$ cat src/rtl/rmt_ctrl_pkg.sv
// Shared constants, FSM encoding and checksum helper for the
// RMT control-packet transmitter.
package rmt_ctrl_pkg;

    localparam int ETH_BYTES = 18;
    localparam int IP_OFF    = 18;
    localparam int UDP_OFF   = 38;
    localparam int CTL_OFF   = 46;
    localparam int PAY_OFF   = 48;
    localparam int HDR_BITS  = PAY_OFF * 8;
    localparam int PAY_BITS  = 1024;

    localparam logic [47:0] DST_MAC    = 48'h060708090a0b;
    localparam logic [47:0] SRC_MAC    = 48'h000102030405;
    localparam logic [15:0] TPID       = 16'h8100;
    localparam logic [15:0] ETYPE_IPV4 = 16'h0800;

    typedef enum logic [1:0] {
        IDLE,
        CALC,
        SEND
    } tx_state_e;

    // Ten header words in any order; carries folded twice.
    function automatic logic [15:0] ipv4_csum(input logic [159:0] w);
        logic [31:0] s;
        s = '0;
        for (int k = 0; k < 10; k++) s = s + {16'h0, w[16*k +: 16]};
        s = {16'h0, s[15:0]} + {16'h0, s[31:16]};
        s = {16'h0, s[15:0]} + {16'h0, s[31:16]};
        return ~s[15:0];
    endfunction

endpackage

$ cat src/rtl/rmt_ctrl_pkt_tx_if.sv
// Command request and AXI-Stream master bundle for the
// control-packet transmitter.
interface rmt_ctrl_pkt_tx_if;
    import rmt_ctrl_pkg::*;

    logic                cmd_valid;
    logic                cmd_ready;
    logic [7:0]          cmd_mod_id;
    logic [7:0]          cmd_res_id;
    logic [7:0]          cmd_len;
    logic [PAY_BITS-1:0] cmd_payload;
    logic [511:0]        m_axis_tdata;
    logic [63:0]         m_axis_tkeep;
    logic [127:0]        m_axis_tuser;
    logic                m_axis_tvalid;
    logic                m_axis_tready;
    logic                m_axis_tlast;
    logic                err_len;

    modport master (
        input  cmd_valid, cmd_mod_id, cmd_res_id, cmd_len, cmd_payload,
        input  m_axis_tready,
        output cmd_ready, m_axis_tdata, m_axis_tkeep, m_axis_tuser,
        output m_axis_tvalid, m_axis_tlast, err_len
    );

    modport slave (
        output cmd_valid, cmd_mod_id, cmd_res_id, cmd_len, cmd_payload,
        output m_axis_tready,
        input  cmd_ready, m_axis_tdata, m_axis_tkeep, m_axis_tuser,
        input  m_axis_tvalid, m_axis_tlast, err_len
    );

endinterface

$ cat src/rtl/rmt_ctrl_beat_mux.sv
// Picks one 64-byte beat of the header+payload image and its
// byte enables / last flag.
module rmt_ctrl_beat_mux
    import rmt_ctrl_pkg::*;
(
    input  logic [HDR_BITS-1:0] hdr,
    input  logic [PAY_BITS-1:0] payload,
    input  logic [7:0]          pkt_len,
    input  logic [1:0]          sel,
    output logic [511:0]        tdata,
    output logic [63:0]         tkeep,
    output logic                tlast
);

    logic [1535:0] pkt;
    logic [8:0]    rem;

    assign pkt   = {128'b0, payload, hdr};
    assign tdata = pkt[{sel, 9'd0} +: 512];

    // Bytes still owed from this beat onward.
    assign rem   = {1'b0, pkt_len} - {1'b0, sel, 6'd0};
    assign tlast = (rem <= 9'd64);
    assign tkeep = (rem >= 9'd64) ? '1
                 : (64'd1 << rem[5:0]) - 64'd1;

endmodule

$ cat src/rtl/rmt_ctrl_pkt_tx.sv
// Formats one table/state write command into a VLAN-tagged
// IPv4/UDP control packet on a 512-bit AXI-Stream master.
module rmt_ctrl_pkt_tx
    import rmt_ctrl_pkg::*;
#(
    parameter int          C_M_AXIS_DATA_WIDTH  = 512,
    parameter int          C_M_AXIS_TUSER_WIDTH = 128,
    parameter int          MAX_PAYLOAD_BYTES    = 128,
    parameter logic [31:0] SRC_IP               = 32'h6f6f6f6f,
    parameter logic [31:0] DST_IP               = 32'hdededede,
    parameter logic [15:0] UDP_SPORT            = 16'h04d2,
    parameter logic [15:0] UDP_DPORT            = 16'hf1f2,
    parameter logic [11:0] VLAN_ID              = 12'h00f
) (
    input  logic clk,
    input  logic aresetn,
    rmt_ctrl_pkt_tx_if.master io
);

    tx_state_e           state;
    logic [7:0]          lat_mod;
    logic [7:0]          lat_res;
    logic [7:0]          lat_len;
    logic [PAY_BITS-1:0] lat_pay;
    logic [15:0]         ip_id;
    logic [1:0]          beat;
    logic                cmd_ready_q;
    logic                tvalid_q;
    logic                tlast_q;
    logic [63:0]         tkeep_q;
    logic [511:0]        tdata_q;
    logic                err_q;

    logic [15:0]         total_len;
    logic [15:0]         udp_len;
    logic [7:0]          pkt_len;
    logic [15:0]         csum;
    logic [143:0]        eth_be;
    logic [159:0]        ip_be;
    logic [63:0]         udp_be;
    logic [15:0]         ctl_be;
    logic [HDR_BITS-1:0] hdr;
    logic [1:0]          sel;
    logic [C_M_AXIS_DATA_WIDTH-1:0] nxt_data;
    logic [63:0]         nxt_keep;
    logic                nxt_last;
    logic                len_bad;

    assign total_len = 16'd30 + {8'h0, lat_len};
    assign udp_len   = 16'd10 + {8'h0, lat_len};
    assign pkt_len   = 8'(PAY_OFF) + lat_len;
    assign csum      = ipv4_csum({8'h45, 8'h00, total_len, ip_id, 16'h0,
                                  8'h40, 8'h11, 16'h0, SRC_IP, DST_IP});

    assign eth_be = {DST_MAC, SRC_MAC, TPID, 4'h0, VLAN_ID, ETYPE_IPV4};
    assign ip_be  = {8'h45, 8'h00, total_len, ip_id, 16'h0,
                     8'h40, 8'h11, csum, SRC_IP, DST_IP};
    assign udp_be = {UDP_SPORT, UDP_DPORT, udp_len, 16'h0};
    assign ctl_be = {lat_mod, lat_res};

    // Fields are written MSB-first, so reverse bytes onto the wire.
    always_comb begin
        hdr = '0;
        for (int i = 0; i < ETH_BYTES; i++)
            hdr[8*i +: 8] = eth_be[8*(ETH_BYTES-1-i) +: 8];
        for (int i = 0; i < 20; i++)
            hdr[8*(IP_OFF+i) +: 8] = ip_be[8*(19-i) +: 8];
        for (int i = 0; i < 8; i++)
            hdr[8*(UDP_OFF+i) +: 8] = udp_be[8*(7-i) +: 8];
        for (int i = 0; i < 2; i++)
            hdr[8*(CTL_OFF+i) +: 8] = ctl_be[8*(1-i) +: 8];
    end

    assign sel     = (state == SEND) ? beat + 2'd1 : 2'd0;
    assign len_bad = (io.cmd_len == 8'd0)
                  || (int'(io.cmd_len) > MAX_PAYLOAD_BYTES);

    rmt_ctrl_beat_mux u_mux (
        .hdr     (hdr),
        .payload (lat_pay),
        .pkt_len (pkt_len),
        .sel     (sel),
        .tdata   (nxt_data),
        .tkeep   (nxt_keep),
        .tlast   (nxt_last)
    );

    always_ff @(posedge clk or negedge aresetn) begin
        if (!aresetn) begin
            state       <= IDLE;
            cmd_ready_q <= 1'b1;
            tvalid_q    <= 1'b0;
            tlast_q     <= 1'b0;
            tkeep_q     <= '0;
            tdata_q     <= '0;
            err_q       <= 1'b0;
            ip_id       <= 16'h0001;
            beat        <= 2'd0;
            lat_mod     <= '0;
            lat_res     <= '0;
            lat_len     <= '0;
            lat_pay     <= '0;
        end else begin
            err_q <= 1'b0;
            unique case (state)
                IDLE: begin
                    if (io.cmd_valid) begin
                        if (len_bad) begin
                            err_q <= 1'b1;
                        end else begin
                            lat_mod     <= io.cmd_mod_id;
                            lat_res     <= io.cmd_res_id;
                            lat_len     <= io.cmd_len;
                            lat_pay     <= io.cmd_payload;
                            cmd_ready_q <= 1'b0;
                            state       <= CALC;
                        end
                    end
                end
                CALC: begin
                    tdata_q  <= nxt_data;
                    tkeep_q  <= nxt_keep;
                    tlast_q  <= nxt_last;
                    tvalid_q <= 1'b1;
                    beat     <= 2'd0;
                    state    <= SEND;
                end
                SEND: begin
                    if (io.m_axis_tready) begin
                        if (tlast_q) begin
                            tvalid_q    <= 1'b0;
                            tlast_q     <= 1'b0;
                            tkeep_q     <= '0;
                            ip_id       <= ip_id + 16'd1;
                            cmd_ready_q <= 1'b1;
                            state       <= IDLE;
                        end else begin
                            beat    <= beat + 2'd1;
                            tdata_q <= nxt_data;
                            tkeep_q <= nxt_keep;
                            tlast_q <= nxt_last;
                        end
                    end
                end
                default: state <= IDLE;
            endcase
        end
    end

    assign io.cmd_ready     = cmd_ready_q;
    assign io.m_axis_tdata  = tdata_q;
    assign io.m_axis_tkeep  = tkeep_q;
    assign io.m_axis_tuser  = {C_M_AXIS_TUSER_WIDTH{1'b0}};
    assign io.m_axis_tvalid = tvalid_q;
    assign io.m_axis_tlast  = tlast_q;
    assign io.err_len       = err_q;

endmodule

$ cat src/flat_wrapper.sv
// flat-port wrapper written by rule: the top's interface ports become plain ports
module rmt_ctrl_pkt_tx_flat import rmt_ctrl_pkg::*;
#(
    parameter int          C_M_AXIS_DATA_WIDTH  = 512,
    parameter int          C_M_AXIS_TUSER_WIDTH = 128,
    parameter int          MAX_PAYLOAD_BYTES    = 128,
    parameter logic [31:0] SRC_IP               = 32'h6f6f6f6f,
    parameter logic [31:0] DST_IP               = 32'hdededede,
    parameter logic [15:0] UDP_SPORT            = 16'h04d2,
    parameter logic [15:0] UDP_DPORT            = 16'hf1f2,
    parameter logic [11:0] VLAN_ID              = 12'h00f
)
  (clk, aresetn, io_cmd_valid, io_cmd_mod_id, io_cmd_res_id, io_cmd_len, io_cmd_payload, io_m_axis_tready, io_cmd_ready, io_m_axis_tdata, io_m_axis_tkeep, io_m_axis_tuser, io_m_axis_tvalid, io_m_axis_tlast, io_err_len);
  rmt_ctrl_pkt_tx_if io_i ();
  input  logic clk;
  input  logic aresetn;
  input wire logic [$bits(io_i.cmd_valid)-1:0] io_cmd_valid;
  input wire logic [$bits(io_i.cmd_mod_id)-1:0] io_cmd_mod_id;
  input wire logic [$bits(io_i.cmd_res_id)-1:0] io_cmd_res_id;
  input wire logic [$bits(io_i.cmd_len)-1:0] io_cmd_len;
  input wire logic [$bits(io_i.cmd_payload)-1:0] io_cmd_payload;
  input wire logic [$bits(io_i.m_axis_tready)-1:0] io_m_axis_tready;
  output wire logic [$bits(io_i.cmd_ready)-1:0] io_cmd_ready;
  output wire logic [$bits(io_i.m_axis_tdata)-1:0] io_m_axis_tdata;
  output wire logic [$bits(io_i.m_axis_tkeep)-1:0] io_m_axis_tkeep;
  output wire logic [$bits(io_i.m_axis_tuser)-1:0] io_m_axis_tuser;
  output wire logic [$bits(io_i.m_axis_tvalid)-1:0] io_m_axis_tvalid;
  output wire logic [$bits(io_i.m_axis_tlast)-1:0] io_m_axis_tlast;
  output wire logic [$bits(io_i.err_len)-1:0] io_err_len;
  assign io_i.cmd_valid = io_cmd_valid;
  assign io_i.cmd_mod_id = io_cmd_mod_id;
  assign io_i.cmd_res_id = io_cmd_res_id;
  assign io_i.cmd_len = io_cmd_len;
  assign io_i.cmd_payload = io_cmd_payload;
  assign io_i.m_axis_tready = io_m_axis_tready;
  assign io_cmd_ready = io_i.cmd_ready;
  assign io_m_axis_tdata = io_i.m_axis_tdata;
  assign io_m_axis_tkeep = io_i.m_axis_tkeep;
  assign io_m_axis_tuser = io_i.m_axis_tuser;
  assign io_m_axis_tvalid = io_i.m_axis_tvalid;
  assign io_m_axis_tlast = io_i.m_axis_tlast;
  assign io_err_len = io_i.err_len;
  rmt_ctrl_pkt_tx #(.C_M_AXIS_DATA_WIDTH(C_M_AXIS_DATA_WIDTH), .C_M_AXIS_TUSER_WIDTH(C_M_AXIS_TUSER_WIDTH), .MAX_PAYLOAD_BYTES(MAX_PAYLOAD_BYTES), .SRC_IP(SRC_IP), .DST_IP(DST_IP), .UDP_SPORT(UDP_SPORT), .UDP_DPORT(UDP_DPORT), .VLAN_ID(VLAN_ID)) u_core (.clk(clk), .aresetn(aresetn), .io(io_i));
endmodule
$ cat config.mk
export PLATFORM = asap7
export DESIGN_NAME = rmt_ctrl_pkt_tx_flat
export DESIGN_NICKNAME = d
export VERILOG_FILES = /design/src/rtl/rmt_ctrl_pkg.sv /design/src/rtl/rmt_ctrl_pkt_tx_if.sv /design/src/rtl/rmt_ctrl_beat_mux.sv /design/src/rtl/rmt_ctrl_pkt_tx.sv /design/src/flat_wrapper.sv
export SDC_FILE = /design/constraint.sdc
export NUM_CORES = 2
export LEC_CHECK = 0
export ABC_AREA = 1
export BUFFER_PORTS_ARGS = -buffer_cell BUFx2_ASAP7_75t_R
export CAP_MARGIN = 10
export CORE_ASPECT_RATIO = 2
export CORE_MARGIN = 1.2
export CORE_UTILIZATION = 35
export CORNER = BC
export DETAILED_ROUTE_END_ITERATION = 16
export GPL_TIMING_DRIVEN = 1
export PLACE_DENSITY = 0.59
export SLEW_MARGIN = 20
export SYNTH_ARGS = -nofsm -noshare
export SYNTH_HDL_FRONTEND = slang
export SYNTH_SLANG_ARGS = --single-unit
$ cat constraint.sdc
# times in ps, capacitances in fF
create_clock -name clk -period 850 [get_ports clk]
set_clock_uncertainty 5 [all_clocks]
set_input_delay 255 -clock clk [delete_from_list [all_inputs] [get_ports clk]]
set_output_delay 255 -clock clk [all_outputs]
set_load 10 [all_outputs]
Yosys cells after proc, flatten, opt, wreduce, memory -nomap -nowiden
Cells that the tools add are included.

Register bits after elaboration: 1648. Bits in latches: 0. Memory bits (writable): 0. ROM bits: 0. Logic and storage cells: 81. Memories kept: 0.

Add/subtract/negate cells: 12. $mul: 0. Div/mod/pow operators: 0. $lt $le $gt $ge: 3. Eq/ne operators: 7. Shift-type cells: 2. Multiplexer cells: 30. Bitwise logic cells: 2. Reduce and logical (&&, ||, !) cells: 12.

Operators with widths (count): indexed part select 1536 x 12 -> 512 bit (1); 2-to-1 mux 512 bit (2); one-hot mux 512 bit (2 select lines) (1); 2-to-1 mux 64 bit (3); one-hot mux 64 bit (2 select lines) (1); << shifter 1 x 6 -> 64 bit, first input constant (1); subtractor 64 x 1 -> 64 bit, second input constant (1); adder 32 x 15 -> 32 bit, second input constant (1); adder 32 x 16 -> 32 bit (1); adder 18 x 16 -> 19 bit, first input constant (1); adder 16 x 16 -> 17 bit (1); adder 16 x 1 -> 16 bit, second input constant (1); adder 16 bit (1); inverter 16 bit (1); 2-to-1 mux 2 bit (7); AND reduction 3 bit (4); 2-to-1 mux 1 bit (11); adder 4 x 8 -> 9 bit, first input constant (1); adder 5 x 8 -> 9 bit, first input constant (1); greater-or-equal comparator 9 x 7 -> 1 bit, second input constant (1); less-or-equal comparator 9 x 7 -> 1 bit, second input constant (1); subtractor 8 x 8 -> 9 bit (1); adder 6 x 8 -> 8 bit, first input constant (1); greater-than comparator 8 bit, second input constant (1); 16 further kinds (22).

Depth between registers and ports, before layout
Depth after elaboration: 10. Depth in mapped cells: 25.

Modules after synthesis
From an unflattened synthesis, not the netlist that was laid out.

Cells, all modules: 9323. Area, all modules: 1238.775 µm².

Modules (own cells, without submodules): rmt_ctrl_pkt_tx (instances 1, cells each 7415, area an instance 1056.671 µm²); rmt_ctrl_beat_mux (instances 1, cells each 1908, area an instance 182.104 µm²).

Worst setup path before layout
Ideal clock, no wire load.

Path type: in2reg. Start: input port io_m_axis_tready. End: register u_core.tkeep_q[30] (netlist: u_core.io.m_axis_tkeep[30]). Setup time: 15.6 ps. Data arrival time: 488.0 ps. Slack: 341.3 ps. Stages on the path: 14. Buffers on the path: 0. Cells stage by stage: INVx1 > AO21x1 > NOR2x1 > INVx1 > NOR2x1 > NOR2x1 > AO21x1 > AO21x1 > AO21x1 > NOR2x1 > OAI21x1 > AOI211x1 > NAND3x1 > OAI22x1.

Cells in the longest elaborated chain, start to end: 2.

Ends and longest elaborated chain: from (decl) (RTL line flat_wrapper.sv:22) `input wire logic [$bits(io_i.m_axis_tready)-1:0] io_m_axis_tready;`; inequality test 2 bit (no line); AND reduction 2 bit (no line); to (signal assigned) (RTL line rmt_ctrl_pkt_tx.sv:122) `tkeep_q <= nxt_keep;`; to (signal assigned) (RTL line rmt_ctrl_pkt_tx.sv:140) `tkeep_q <= nxt_keep;`; to (decl) (RTL line rmt_ctrl_pkt_tx.sv:30) `logic [63:0] tkeep_q;`.

Every way passes these cells. A chain may end at the register's enable or synchronous reset.

Worst setup path after layout
Ends and elaborated chain as after synthesis.

==> impl_metrics.csv <==
group,metric,value,unit
setup_path,rrSetupSlack,282,ps
sta,rsz0062_at_grt,"no",
sta,relSlewSlack,0.06618,
clock_network,tritoncts,"built",
global_routing,globalRouteOverflowTotal,0,
setup_path,rr_endpoint,"u_core.io.m_axis_tkeep[30]$_DFFE_PN0P_",
global_routing,grt_use_total,0.1232,
detailed_routing,wl,37610,um
placement,dpl.hpwl,28340,um
synthesis,yosys.area.top_type,"DFFASRHQNx1",
synthesis,synth_top_area_frac,0.5527,
global_routing,first_global_vias,74600,
layout,fin_nets,11890,
setup_path,arrival,648,ps
sta,clock.fmax,1728,MHz
placement,dp_slack,187.3,ps
sta,period_minus_slack,578.6,ps
synthesis,ys_warn_count,1,
power,peakVddDrop,0.004270,V
synthesis,synth_area_leaders,"DFFASRHQNx1 55%, AO21x1 13%, AND2x2 5.0%",
power,p_leak,0.6119,uW
placement,port_buffers,1631,
layout,final_common_cell,"AO21x1",
synthesis,yosysUniqueCellTypes,42,
global_routing,grt_pass1_wl,52230,um
clock_network,cts.reportedPaths.clkPinSlew,16,ps
sta,worst_pin_slew,298.8,ps
sta,setup_viol,0,
clock_network,clock_latency,99,ps
synthesis,synth_seq_cells,1648,
floorplanning,die_w,42.58,um
global_routing,grt_max_degree,117,
layout,multiInputGateArea,402.2,um^2
layout,diodes,0,
floorplanning,core,3217,um^2
layout,regArea,624.7,um^2
setup_path,worstSetupPathType,"in -> reg",
floorplanning,die_area,3525,um^2
synthesis,syn_area,1130,um^2
floorplanning,die_h,82.77,um
detailed_routing,drt-pass1-iter-count,5,
setup_path,r2r_start,"u_core.state[0]$_DFFE_PN0P_",
status,outcome,"finished clean",
clock_network,clock_sinks,1648,
global_routing,grt-busiest-layer,"M3",
setup_path,reg2reg_depth,16,
global_routing,m4_usage,0.07753,
sta,slew_viol_final,0,
clock_network,root_buffer,"BUFx16f",
detailed_routing,drt_drc_violations_left,0,
sta,fin_tns_setup,0,ps
min_path,hp-class,"reg -> reg",
clock_network,cts_buffer_depth,3,
layout,drive_above_1_share,0.2775,
clock_network,cts_resized,0,
clock_network,cts_max_level,3,
setup_path,endpoint,"u_core.io.m_axis_tkeep[30]$_DFFE_PN0P_",
power,powerDensity,13070,nW/um^2
setup_path,cp_max_fo,52,
detailed_routing,ant_nets,0,
setup_path,critPathCaptureType,"flip-flop",
sta,min_period_over_period,0.6807,
detailed_routing,vias,83670,
synthesis,syn_inst,7837,
setup_path,crit_required,919,ps
layout,fillers,15830,
detailed_routing,drt-initial-drc-count,2160,
placement,place.gp.congestion,0.6249,
setup_path,crit_start,"io_m_axis_tready",
job,max_cap_viol_count,0,
clock_network,cts_hold_buf,0,
floorplanning,row_count,297,
global_routing,use_m2,0.2517,
sta,setup_ws,271.4,ps
floorplanning,start_util,0.3513,
detailed_routing,avgViaCountPerCell,7.190,
floorplanning,ios,1760,
sta,finalHoldViolCount,0,
synthesis,yosysSeqAreaShare,0.5527,
global_routing,grtUsagem3,0.2521,
clock_network,cts_buffers,77,
setup_path,startpoint_type,"primary input",
synthesis,ys_async_sr_fraction,1.000,
synthesis,avgSynthCellArea,0.1442,um^2
detailed_routing,wl_per_cell,3.232,um
clock_network,postCtsSetupBuffers,0,
synthesis,synthFlopType,"DFFASRHQNx1",
layout,mostFrequentLayoutCells,"1,667 x AO21x1, 1,648 x DFFASRHQNx1, 1,648 x TIEHIx1",
layout,area_growth,20.61,%
## logic make-up after synthesis
family	share of synthesized area
fa+ha+maj	0.0007223
xor+xnor	0.007675
other cells	0.00007739
flops	0.5527
simple gates	0.1346
compound gates	0.2126
buf+inv	0.09168
## how the worst min path moves through the flow
stage,cells after the start,slack (ps),from,end
finish,1,34,u_core.io.m_axis_tkeep[58]$_DFFE_PN0P_,u_core.io.m_axis_tkeep[58]$_DFFE_PN0P_
global route,1,35,u_core.io.m_axis_tkeep[58]$_DFFE_PN0P_,u_core.io.m_axis_tkeep[58]$_DFFE_PN0P_
CTS,2,31,u_core.lat_pay[41]$_DFFE_PN0P_,u_core.io.m_axis_tdata[425]$_DFFE_PN0P_
detailed placement,1,33,u_core.io.m_axis_tkeep[58]$_DFFE_PN0P_,u_core.io.m_axis_tkeep[58]$_DFFE_PN0P_
global placement,1,34,u_core.io.m_axis_tkeep[58]$_DFFE_PN0P_,u_core.io.m_axis_tkeep[58]$_DFFE_PN0P_
floorplan,1,32,u_core.io.m_axis_tkeep[58]$_DFFE_PN0P_,u_core.io.m_axis_tkeep[58]$_DFFE_PN0P_
## critical path: stages
cell and delay [ps]:
BUFx2 14, INVx1 7, AO21x1 16, BUFx3 34
NOR2x2 32, INVx3 27, NOR2x1 46, NOR2x1 33
AO21x1 27, AO21x1 23, AO21x1 24, NOR2x1 14
OAI21x1 17, AOI211x1 22, NAND3x1 16, OAI22x1 11
## routing by layer
metal,routed length [um],share of wire
M2,11860,0.32
M3,18220,0.48
M4,6384,0.17
M5,1140,0.030
M6,7,0.00019
M7,0,0
## sequential cells by signal, indices dropped and copies added, names as in the netlist
name,flops
u_core.io.m_axis_tlast,1
u_core.lat_mod,8
u_core.beat,2
u_core.lat_len,8
u_core.io.m_axis_tkeep,64
u_core.io.m_axis_tvalid,1
u_core.io.cmd_ready,1
u_core.ip_id,16
u_core.io.err_len,1
u_core.lat_res,8
u_core.state,2
u_core.lat_pay,1024
u_core.io.m_axis_tdata,512
## stage by stage
step	cell area [um^2]	hold WS, ps	power (uW)	utilization	instances
6_report	1363	34.02	17820	0.4237	11640
4_1_cts	1361	30.72	17850	0.4229	11630
3_3_place_gp	1317	33.52	15280	0.4093	11490
3_5_place_dp	1317	33.49	15360	0.4093	11490
2_1_floorplan	1208	31.83	13520	-	9611
5_1_grt	1363	34.70	18330	0.4237	11640
## cell type report
cell class	count	share of cell area
Multi-Input combinational cell	4253	0.2950
Timing Repair Buffer	1777	0.09982
Tap cell	743	0.01589
Sequential cell	1648	0.4582
Clock inverter	28	0.002952
Clock buffer	113	0.02927
Inverter	1298	0.04182
Tie cell	1776	0.05698
## cells in the mapped netlist, types with 5 or more instances
master	instances
AOI21x1	45
AO221x1	25
AND2x2	649
INVx1	1291
NAND2x2	6
INVx2	6
AOI22x1	51
AOI211x1	5
AO21x1	1668
AND4x1	6
BUFx2	625
XOR2x2	49
OR4x1	6
BUFx3	6
NAND3x1	9
NAND2x1	427
DFFASRHQNx1	1648
NOR3x1	5
OA21x2	363
NOR2x1	554
AO32x1	165
OAI22x1	20
OAI21x1	52
NOR2x2	6
AND3x1	27
AO22x1	86
## where the power goes
part / total [uW] / switching, uW / internal (uW)
sequential: 5740 / 728 / 5010
combinational: 9590 / 5700 / 3890
clock: 2490 / 1060 / 1430
total: 17800 / 7490 / 10300
No activity file was read; power rests on OpenSTA's default activity.
